$ cat src/rtl/wb_arbiter2_pkg.sv
// Shared definitions for the two-master Wishbone arbiter: FSM encoding and
// stall-timer counter width.
package wb_arbiter2_pkg;

  typedef enum logic [1:0] {
    ST_IDLE  = 2'd0,
    ST_GNT0  = 2'd1,
    ST_GNT1  = 2'd2,
    ST_ABORT = 2'd3
  } arb_state_t;

  localparam int TMR_W = 16;

endpackage

$ cat src/rtl/wb_stall_timer.sv
// Counts consecutive stalled bus cycles; hit flags the cycle in which the
// TIMEOUT-th consecutive stall is seen.
module wb_stall_timer
  import wb_arbiter2_pkg::*;
#(
  parameter int TIMEOUT = 255
) (
  input  logic clk,
  input  logic rst_n,
  input  logic stall,
  input  logic clr,
  output logic hit
);

  // cnt_r holds the number of stall cycles already completed, so the
  // TIMEOUT-th stall cycle is the one where cnt_r equals TIMEOUT-1.
  localparam logic [TMR_W-1:0] LIMIT = TMR_W'(TIMEOUT - 1);

  logic [TMR_W-1:0] cnt_r;

  // Consecutive stall counter, cleared whenever the stall run is broken
  always_ff @(posedge clk or negedge rst_n) begin
    if (!rst_n) begin
      cnt_r <= {TMR_W{1'b0}};
    end else if (clr || !stall) begin
      cnt_r <= {TMR_W{1'b0}};
    end else if (cnt_r != LIMIT) begin
      cnt_r <= cnt_r + TMR_W'(1);
    end else begin
      cnt_r <= cnt_r;
    end
  end

  assign hit = stall && !clr && (cnt_r == LIMIT);

endmodule

$ cat src/rtl/wb_arbiter2.sv
// Round-robin two-master Wishbone arbiter with stall timeout and abort.
// Bus mux and grant FSM live here; stall counting is in wb_stall_timer.
module wb_arbiter2
  import wb_arbiter2_pkg::*;
#(
  parameter int ADR_W   = 14,
  parameter int DAT_W   = 32,
  parameter int TIMEOUT = 255
) (
  input  logic               clk,
  input  logic               rst_n,
  input  logic               m0_CYC,
  input  logic               m0_STB,
  input  logic               m0_WE,
  input  logic [ADR_W-1:0]   m0_ADR,
  input  logic [DAT_W-1:0]   m0_DAT_MOSI,
  input  logic [DAT_W/8-1:0] m0_SEL,
  output logic               m0_ACK,
  output logic               m0_ERR,
  output logic [DAT_W-1:0]   m0_DAT_MISO,
  input  logic               m1_CYC,
  input  logic               m1_STB,
  input  logic               m1_WE,
  input  logic [ADR_W-1:0]   m1_ADR,
  input  logic [DAT_W-1:0]   m1_DAT_MOSI,
  input  logic [DAT_W/8-1:0] m1_SEL,
  output logic               m1_ACK,
  output logic               m1_ERR,
  output logic [DAT_W-1:0]   m1_DAT_MISO,
  output logic               s_CYC,
  output logic               s_STB,
  output logic               s_WE,
  output logic [ADR_W-1:0]   s_ADR,
  output logic [DAT_W-1:0]   s_DAT_MOSI,
  output logic [DAT_W/8-1:0] s_SEL,
  input  logic               s_ACK,
  input  logic [DAT_W-1:0]   s_DAT_MISO,
  output logic               owner
);

  arb_state_t state_r;
  logic       owner_r;
  logic       stall_s;
  logic       clr_s;
  logic       hit_s;

  assign stall_s = s_CYC && s_STB && !s_ACK;
  assign clr_s   = (state_r != ST_GNT0) && (state_r != ST_GNT1);

  wb_stall_timer #(
    .TIMEOUT(TIMEOUT)
  ) u_timer (
    .clk  (clk),
    .rst_n(rst_n),
    .stall(stall_s),
    .clr  (clr_s),
    .hit  (hit_s)
  );

  // Slave-side request mux: follows the granted master, idle bus otherwise
  always_comb begin
    s_CYC      = 1'b0;
    s_STB      = 1'b0;
    s_WE       = 1'b0;
    s_ADR      = {ADR_W{1'b0}};
    s_DAT_MOSI = {DAT_W{1'b0}};
    s_SEL      = {(DAT_W/8){1'b0}};
    case (state_r)
      ST_GNT0: begin
        s_CYC      = m0_CYC;
        s_STB      = m0_STB;
        s_WE       = m0_WE;
        s_ADR      = m0_ADR;
        s_DAT_MOSI = m0_DAT_MOSI;
        s_SEL      = m0_SEL;
      end
      ST_GNT1: begin
        s_CYC      = m1_CYC;
        s_STB      = m1_STB;
        s_WE       = m1_WE;
        s_ADR      = m1_ADR;
        s_DAT_MOSI = m1_DAT_MOSI;
        s_SEL      = m1_SEL;
      end
      default: begin
        s_CYC = 1'b0;
      end
    endcase
  end

  // Response routing; hit already implies no ACK this cycle
  always_comb begin
    m0_ACK = 1'b0;
    m0_ERR = 1'b0;
    m1_ACK = 1'b0;
    m1_ERR = 1'b0;
    case (state_r)
      ST_GNT0: begin
        m0_ACK = s_ACK;
        m0_ERR = hit_s;
      end
      ST_GNT1: begin
        m1_ACK = s_ACK;
        m1_ERR = hit_s;
      end
      default: begin
        m0_ACK = 1'b0;
      end
    endcase
  end

  assign m0_DAT_MISO = s_DAT_MISO;
  assign m1_DAT_MISO = s_DAT_MISO;
  assign owner       = owner_r;

  // Grant FSM; owner_r remembers the last grant for round-robin and abort
  always_ff @(posedge clk or negedge rst_n) begin
    if (!rst_n) begin
      state_r <= ST_IDLE;
      owner_r <= 1'b1;
    end else begin
      case (state_r)
        ST_IDLE: begin
          if (m0_CYC && (!m1_CYC || owner_r)) begin
            state_r <= ST_GNT0;
            owner_r <= 1'b0;
          end else if (m1_CYC) begin
            state_r <= ST_GNT1;
            owner_r <= 1'b1;
          end else begin
            state_r <= ST_IDLE;
          end
        end
        ST_GNT0: begin
          if (hit_s) begin
            state_r <= ST_ABORT;
          end else if (!m0_CYC) begin
            state_r <= ST_IDLE;
          end else begin
            state_r <= ST_GNT0;
          end
        end
        ST_GNT1: begin
          if (hit_s) begin
            state_r <= ST_ABORT;
          end else if (!m1_CYC) begin
            state_r <= ST_IDLE;
          end else begin
            state_r <= ST_GNT1;
          end
        end
        ST_ABORT: begin
          if (owner_r ? !m1_CYC : !m0_CYC) begin
            state_r <= ST_IDLE;
          end else begin
            state_r <= ST_ABORT;
          end
        end
        default: begin
          state_r <= ST_IDLE;
        end
      endcase
    end
  end

endmodule

$ cat config.mk
export PLATFORM = ihp-sg13g2
export DESIGN_NAME = wb_arbiter2
export DESIGN_NICKNAME = d
export VERILOG_FILES = /design/src/rtl/wb_arbiter2_pkg.sv /design/src/rtl/wb_stall_timer.sv /design/src/rtl/wb_arbiter2.sv
export SDC_FILE = /design/constraint.sdc
export NUM_CORES = 1
export LEC_CHECK = 0
export BUFFER_PORTS_ARGS = -buffer_cell sg13g2_buf_2
export CAP_MARGIN = 10
export CORE_MARGIN = 20
export CORE_UTILIZATION = 38
export CTS_CLUSTER_DIAMETER = 40
export DETAILED_ROUTE_END_ITERATION = 10
export PLACE_DENSITY_LB_ADDON = 0.25
export SYNTH_ARGS = -nofsm -noshare
export SYNTH_HDL_FRONTEND = slang
export SYNTH_SLANG_ARGS = --single-unit
$ cat constraint.sdc
create_clock -name clk -period 1.55 [get_ports clk]
set_input_delay 0.0775 -clock clk [delete_from_list [all_inputs] [get_ports clk]]
set_output_delay 0.0775 -clock clk [all_outputs]
set_load 0.02 [all_outputs]
==> results_dict.tcl, run 1 <==
set metrics [dict create \
    total_power_mw 2.893 \
    finClkSkew_ns 0.008464 \
    cp_data_arrival_time_ns 1.25 \
    clockRootBuffer "buf_4" \
    multi_input_area_um2 1459 \
    cp_slowest_cell "dfrbpq_1" \
    wl_metal4_um 550 \
    setup_tns_ns 0 \
    seqCellArea_um2 930.8 \
    die_w_um 133.6 \
    htree_levels 2 \
    finalWirelength_um 11980 \
    rr_worst_depth 6 \
    rsz0062_at_grt "false" \
    period_share 0.8570 \
    fin_ws_ns 0.2217 \
    crit_chain "nor2b_2 > buf_1 > buf_1 > a22oi_1 > inv_1 > buf_2" \
    power_leakage_nw 269.5 \
    rrSetupSlack_ns 0.30 \
    initial_core_util 0.3941 \
    synth_cell_type_count 25 \
    ys_ff_latch 19 \
    vias 2310 \
    ant_nets 0 \
    fin_hold_ws_ns 0.09062 \
    dp.cells 408 \
    final_cells 414 \
    antenna_found_initial 0 \
    syn_nets 436 \
    ys_seq_area_frac 0.2797 \
    status "finished, final reports clean" \
    num_rows 24 \
    period_minus_slack_ns 1.328 \
    nets 556 \
    grt_overflow 0 \
    top_layer "Metal4" \
    critical_path_buf_inv_count 4 \
    final_common_cell "buf_2" \
    place_ws_ns 0.2839 \
    grt_pass1_vias 2301 \
    peakVddDrop_mv 7.233 \
    setup_viol 0 \
    postCtsHoldBufs 0 \
    synth_warnings 1 \
    cts_buffers 5 \
    drv_fanout 0 \
    grt_use_total 0.09204 \
    metal2_length_um 6479 \
    rr_startpoint "state_r[1]" \
    crit_family "buffers and inverters" \
    drive_gt1_frac 0.4300 \
    cts_sinks 19 \
    drt-initial-drc-count 149 \
    max_slew_margin 0.9126 \
    cts_tree "done" \
    place_area_um2 4434 \
    hpwl_um 10590 \
    first_pass_iters 4 \
    syn-mean-instance-area_um2 11.29 \
    slowest_delay_ns 0.24 \
    synth_cells 295 \
    synth_area_um2 3329 \
    wl_metal3_um 4948 \
    end_kind "output pin" \
    clk_path_buf_depth 2 \
    post-route-drc-count 0 \
    num_antenna_cells 0 \
    via_per_inst 5.580 \
    grt_max_degree 9 \
    slew_violations 0 \
    core_um2 8448 \
    gp_congestion 0.6489 \
    fin_util 0.5350 \
    worst_setup_hold_path_clk_slew_ns 0.04 \
    rr_endpoint "state_r[1]" \
    fmax_mhz 752.8 \
    io_pins 263 \
    crit_required_ns 1.47 \
    tapCellCount 0 \
    layout_common_cells "buf_2 (168), inv_1 (56), a22oi_1 (53)" \
    avgRoutedWirePerCell_um 28.93 \
    cap_violations 0 \
    clk_latency_ns 0.19 \
    portBuffers 166 \
    path_max_fanout 8 \
    dieArea_um2 17850 \
    grt_pass1_wl_um 17290 \
    crit_path_start_kind "flop" \
    syn2layout_area_growth_pct 35.75 \
    path_class "reg2out" \
    power.density_nw_per_um2 640.0 \
    worstMarginPinSlew_ns 0.2191 \
    finalHoldViolations 0 \
    die_h_um 133.6 \
    cpMostUsedCell "buf_1" \
    num-fill-cells 525 \
    hp-class "in2async" \
    stdcell_area_um2 4520 \
]
layer usage:
metal	track usage	up-vias
Metal1	-	1168
Metal2	0.2443	1063
Metal3	0.1333	79
Metal4	0.005906	0
Metal5	0	-
state kept, by name, indices dropped and copies added, names as in the netlist:
signal,cells
u_timer.cnt_r,16
owner,1
state_r,2
logic make-up after synthesis:
group                  synth area share
XOR/XNOR                        0.06543
AO/OA/AOI/OAI                    0.1973
flip-flops                       0.2797
buffers and inverters            0.2846
AND/OR/NAND/NOR                  0.1729
final cells by class:
class,count,share of cell area
flip-flops and latches,19,0.2059
multi-input cells,139,0.3228
inverters,55,0.06624
clock inverters,1,0.001204
repair buffers,195,0.3878
clock buffers,5,0.01606
repair_timing:
action | in CTS | in global routing
gates resized for setup | 0 | 2
setup buffers | 0 | 0
setup endpoints to repair | 0 | 11
synthesized netlist by cell type (all sizes together):
master / instances / area [µm²]
nand2b: 1 / 9.072
xnor2: 10 / 145.2
xor2: 5 / 72.58
a21oi: 1 / 9.072
and4: 1 / 14.52
inv: 55 / 299.4
nand3: 8 / 72.58
or2: 1 / 9.072
or4: 2 / 29.03
and2: 2 / 18.14
nor2: 20 / 145.2
nor2b: 2 / 18.14
nand2: 7 / 50.80
nand3b: 5 / 63.50
a22oi: 53 / 575.0
nor4: 5 / 65.32
nand4: 4 / 43.55
dfrbpq: 19 / 930.8
buf: 82 / 647.7
nor3: 4 / 36.29
o21ai: 8 / 72.58
power by group:
group          internal (mW)  switching, mW  total (mW)
Clock                  0.120          0.112       0.232
Combinational          0.768           1.13        1.90
Sequential             0.718         0.0397       0.758
Total                   1.61           1.29        2.89
how the worst max path moves through the flow:
| stage | cells past startpoint | slack, ns | startpoint | to |
|---|---|---|---|---|
| CTS | 7 | 0.05 | state_r[0] | s_DAT_MOSI[22] |
| global route | 6 | 0.06 | state_r[1] | m1_ERR |
| global placement | 7 | 0.31 | state_r[0] | s_DAT_MOSI[22] |
| finish | 6 | 0.22 | state_r[0] | s_DAT_MOSI[22] |
| floorplan | 6 | 0.48 | state_r[0] | m0_ERR |
| detailed placement | 7 | 0.28 | state_r[0] | s_DAT_MOSI[22] |
Note: power is estimated with default switching activity, not from simulation.
==> run 2, diff against run 1 <==
--- a/config.mk
+++ b/config.mk
@@ -5,12 +5,12 @@
 export SDC_FILE = /design/constraint.sdc
 export NUM_CORES = 1
 export LEC_CHECK = 0
-export BUFFER_PORTS_ARGS = -buffer_cell sg13g2_buf_2
 export CAP_MARGIN = 10
 export CORE_MARGIN = 20
-export CORE_UTILIZATION = 38
+export CORE_UTILIZATION = 58
 export CTS_CLUSTER_DIAMETER = 40
 export DETAILED_ROUTE_END_ITERATION = 10
+export DONT_BUFFER_PORTS = 1
 export PLACE_DENSITY_LB_ADDON = 0.25
 export SYNTH_ARGS = -nofsm -noshare
 export SYNTH_HDL_FRONTEND = slang
==> constraint.sdc (replaced) <==
create_clock -name clk -period 1.5 [get_ports clk]
set_input_delay 0.075 -clock clk [delete_from_list [all_inputs] [get_ports clk]]
set_output_delay 0.075 -clock clk [all_outputs]
set_load 0.02 [all_outputs]
==> run 2 against run 1 <==
Against the previous run:
- clock-buffer cell count stayed put
- global-route usage is 0.75 points higher
- clock power barely moved
==> results_dict.tcl, run 2 (synthesis gave the netlist of run 1 again) <==
set metrics [dict create \
    grt_use_total 0.09957 \
    drt-initial-drc-count 80 \
    min-delay-start "m0_CYC" \
    power.density_nw_per_um2 799.1 \
    period_share 0.8880 \
    cts_sinks 19 \
    worstMarginPinSlew_ns 0.3221 \
    dieArea_um2 13400 \
    via_per_inst 7.434 \
    max_slew_margin 0.8715 \
    top_register "u_timer.cnt_r" \
    slew_violations 0 \
    finalHoldViolations 0 \
    num_rows 19 \
    fin_ws_ns 0.1681 \
    worst_setup_hold_path_clk_slew_ns 0.04 \
    drv_fanout 0 \
    num_antenna_cells 0 \
    portBuffers 0 \
    layout_common_cells "inv_1 (56), a22oi_1 (53), buf_1 (27)" \
    hp-class "in2reg" \
    clk_latency_ns 0.19 \
    fmax_mhz 750.8 \
    clockRootBuffer "buf_4" \
    final_common_cell "inv_1" \
    final_cells 249 \
    cap_violations 0 \
    tapCellCount 0 \
    total_power_mw 2.392 \
    rrSetupSlack_ns 0.28 \
    syn2layout_area_growth_pct -10.08 \
    die_w_um 115.8 \
    crit_required_ns 1.42 \
    antenna_found_initial 0 \
    power_leakage_nw 159.4 \
    post-route-drc-count 0 \
    rsz0062_at_grt "false" \
    clk_path_buf_depth 2 \
    cts_buffers 5 \
    critPathLaunch "state_r[0]" \
    io_pins 263 \
    grt_pass1_wl_um 14340 \
    path_max_fanout 7 \
    grt_overflow 0 \
    dp.cells 239 \
    path_class "reg2out" \
    end_kind "output pin" \
    grt_pass1_vias 1787 \
    die_h_um 115.8 \
    rr_worst_depth 7 \
    avgRoutedWirePerCell_um 41.02 \
    post-cts-setup-buffer-count 0 \
    initial_core_util 0.6152 \
    cp_data_arrival_time_ns 1.26 \
    rr_startpoint "state_r[0]" \
    drive_gt1_frac 0.03614 \
    crit_path_start_kind "flop" \
    largest_reg_flops 16 \
    place_ws_ns 0.2993 \
    cts_tree "done" \
    rr_endpoint "u_timer.cnt_r[15]" \
    grt_max_degree 20 \
    finalWirelength_um 10220 \
    peakVddDrop_mv 7.908 \
    first_pass_iters 4 \
    setup_viol 0 \
    holdPathStages 2 \
    core_um2 5412 \
    setup_tns_ns 0 \
    vias 1851 \
    ant_nets 0 \
    finClkSkew_ns 0.003631 \
    status "finished, final reports clean" \
    crit_path_end "m1_ERR" \
    period_minus_slack_ns 1.332 \
    htree_levels 2 \
    hpwl_um 9036 \
    gp_congestion 0.6713 \
    nets 391 \
    fin_util 0.5531 \
]
## run 2: cell types whose count changed in the layout (fill, tap and decap cells not counted)
cell           previous run  this run
buf_1                    25        27
nor2b_2                   1         0
buf_8                     2         0
dlygate4sd3_1             0         1
nor2b_1                   1         2
buf_2                   168         2
## run 2: final cells by class
cell class / count / area, µm²
Inverter: 55 / 299.4
Fill cell: 325 / 2419
Clock buffer: 5 / 72.58
Timing Repair Buffer: 30 / 230.4
Sequential cell: 19 / 930.8
Clock inverter: 1 / 5.443
Multi-Input combinational cell: 139 / 1455
## run 2: worst max-delay path: stages (launching register included)
cell and delay, ns:
dfrbpq_1 0.22, buf_1 0.15, nand2_1 0.10, o21ai_1 0.12
nand3b_1 0.11, buf_1 0.14, nor2_1 0.23
## run 2: per-stage QoR
| stage | hold WS [ns] | area (µm²) |
|---|---|---|
| 2_1_floorplan | 0.1720 | 3329 |
| 3_3_place_gp | 0.1501 | 2872 |
| 3_5_place_dp | 0.1501 | 2872 |
| 4_1_cts | 0.009291 | 2967 |
| 5_1_grt | 0.01463 | 2994 |
| 6_report | 0.01307 | 2994 |
## run 2: power breakdown
part	switching [mW]	internal (mW)
combinational	1.05	0.342
sequential	0.0289	0.742
clock	0.108	0.124
total	1.18	1.21
## run 2: worst min-delay path by stage
stage and end:
3_3_place_gp m0_DAT_MISO[12], 6_report owner, 4_1_cts owner, 5_1_grt owner, 3_5_place_dp m0_DAT_MISO[12], 2_1_floorplan owner
## run 2: per-layer routing
| metal | track usage | wire length, µm | up-vias |
|---|---|---|---|
| Metal1 | - | - | 834 |
| Metal2 | 0.2408 | 5011 | 870 |
| Metal3 | 0.1401 | 4156 | 133 |
| Metal4 | 0.02535 | 842 | 14 |
| Metal5 | 0.007709 | 204 | - |
## run 2: what timing repair did
action / CTS / global route
endpoints found under the hold margin: 19 / 0
setup endpoints to repair: 0 / 12
hold buffers: 1 / 0
resized for setup: 0 / 2
==> run 3, diff against run 2 <==
--- a/config.mk
+++ b/config.mk
@@ -11,7 +11,7 @@
 export CTS_CLUSTER_DIAMETER = 40
 export DETAILED_ROUTE_END_ITERATION = 10
 export DONT_BUFFER_PORTS = 1
-export PLACE_DENSITY_LB_ADDON = 0.25
+export PLACE_DENSITY = 0.75
 export SYNTH_ARGS = -nofsm -noshare
 export SYNTH_HDL_FRONTEND = slang
 export SYNTH_SLANG_ARGS = --single-unit
==> run 3 against run 2 <==
Against the previous run:
- power is 0.31% higher
- clock skew is 0.00069 ns lower
- utilization up 0.13 points
- combinational power hardly changed
- die area stayed put
- global-route usage shrank 0.40 points
- largest power group unchanged
- highest routed layer unchanged
==> results_dict.tcl, run 3 (synthesis gave the netlist of run 1 again) <==
set metrics [dict create \
    status "finished, final reports clean" \
    grt_pass1_wl_um 13790 \
    post-route-drc-count 0 \
    cp_slowest_cell "nand3b_1" \
    die_w_um 115.8 \
    largest_reg_flops 16 \
    syn2layout_area_growth_pct -9.864 \
    hp-class "in2reg" \
    seqCellArea_um2 930.8 \
    p_switching_mw 1.173 \
    layout_common_cells "inv_1 (56), a22oi_1 (53), buf_1 (26)" \
    path_max_fanout 7 \
    tapCellCount 0 \
    gp_congestion 0.6509 \
    avgRoutedWirePerCell_um 39.48 \
    portBuffers 0 \
    top_register "u_timer.cnt_r" \
    grt_use_total 0.09558 \
    post-cts-setup-buffer-count 0 \
    die_h_um 115.8 \
    clk_latency_ns 0.19 \
    total_power_mw 2.400 \
    via_per_inst 7.184 \
    finalHoldViolations 0 \
    drt-initial-drc-count 74 \
    dieArea_um2 13400 \
    num_antenna_cells 0 \
    final_common_cell "inv_1" \
    crit_chain "buf_1 > nand2_1 > o21ai_1 > nand3b_1 > nor2_1" \
    swShare 0.4886 \
    peakVddDrop_mv 6.849 \
    hpwl_um 8674 \
    setup_viol 0 \
    finClkSkew_ns 0.002937 \
    vias 1796 \
    cp_data_arrival_time_ns 1.32 \
    core_um2 5412 \
    cts_buffers 5 \
    max_slew_margin 0.8569 \
    crit_path_start_kind "flop" \
    cts_sinks 19 \
    period_minus_slack_ns 1.392 \
    fin_ws_ns 0.1077 \
    grt_pass1_vias 1767 \
    fmax_mhz 718.2 \
    path_class "reg2out" \
    drive_gt1_frac 0.04000 \
    critical_path_buf_inv_count 1 \
    combPwrFrac 0.580 \
    clk_path_buf_depth 2 \
    rsz0062_at_grt "true" \
    nets 392 \
    power.share.sequential 0.322 \
    p_int_mw 1.227 \
    grt_overflow 0 \
    worstMarginPinSlew_ns 0.3589 \
    end_kind "output pin" \
    crit_required_ns 1.42 \
    period_share 0.9282 \
    multi_input_area_um2 1452 \
    power_leakage_nw 156.8 \
    io_pins 263 \
    num-fill-cells 327 \
    num_rows 19 \
    cts_tree "done" \
    worst_setup_hold_path_clk_slew_ns 0.04 \
    ant_nets 0 \
    rrSetupSlack_ns 0.22 \
    finalWirelength_um 9871 \
    slowest_delay_ns 0.28 \
    cap_violations 0 \
    slew_violations 0 \
    htree_levels 2 \
    first_pass_iters 4 \
    cts_resized 0 \
    place_ws_ns 0.2598 \
    clockRootBuffer "buf_4" \
    crit_family "simple AND/OR/NAND/NOR gates" \
    initial_core_util 0.6152 \
    grt_max_degree 20 \
    drv_fanout 0 \
    antenna_found_initial 0 \
    p_clk_frac 0.098 \
    power.density_nw_per_um2 799.6 \
]
[run 3: path summary, 6_finish.rpt]
| check | startpoint | cells past startpoint | end |
|---|---|---|---|
| max | state_r[0] | 5 | m1_ERR |
| min | m0_CYC | 2 | owner |
| max reg2reg | state_r[0] | 6 | u_timer.cnt_r[1] |
| min reg2reg | u_timer.cnt_r[15] | 2 | u_timer.cnt_r[15] |
| max in group asynchronous | rst_n | 3 | u_timer.cnt_r[13] |
| min in group asynchronous | rst_n | 2 | u_timer.cnt_r[6] |
[run 3: area by class of cell]
| class | instances | share of cell area |
|---|---|---|
| sequential | 19 | 0.3102 |
| inverter | 55 | 0.09976 |
| multi-input combinational | 139 | 0.4837 |
| timing repair buffer | 31 | 0.08041 |
| clock buffer | 5 | 0.02418 |
| clock inverter | 1 | 0.001814 |
[run 3: repair_timing]
item	in CTS	in global routing
hold endpoints to repair	19	0
endpoints found under the setup margin	0	5
hold buffers	1	0
[run 3: power groups by stage]
| stage | logic (mW) | clock network (mW) | registers [mW] |
|---|---|---|---|
| final | 1.39 | 0.234 | 0.773 |
| after global routing | 1.51 | 0.257 | 0.777 |
| after CTS | 1.39 | 0.241 | 0.772 |
| after detailed placement | 1.38 | 0 | 0.782 |
| after global placement | 1.38 | 0 | 0.780 |
| after floorplan | 1.23 | 0 | 0.769 |
[run 3: per-stage QoR]
stage                 util  hold WS (ns)   TNS, ns  area [µm²]  cells
detailed placement  0.5330        0.1501         0        2885    240
global placement    0.5330        0.1501         0        2885    240
CTS                 0.5505       0.01374         0        2979    247
finish              0.5545       0.01830         0        3001    250
floorplan                -        0.1720         0        3329    295
global route        0.5545       0.01436  -0.06207        3001    250
[run 3: routing by layer]
layer | routed length, µm | up-vias | GRT usage
Metal5 | 127 | - | 0.005051
Metal4 | 572 | 6 | 0.01444
Metal3 | 4020 | 101 | 0.1388
Metal2 | 5151 | 855 | 0.2384
Metal1 | - | 834 | -
[run 3: worst reg2reg max path, stage by stage (launching register included)]
cell and delay (ns):
dfrbpq_1 0.21, buf_1 0.15, nand2_1 0.10, o21ai_1 0.12
nand3b_1 0.28, buf_1 0.20, nor2_1 0.09
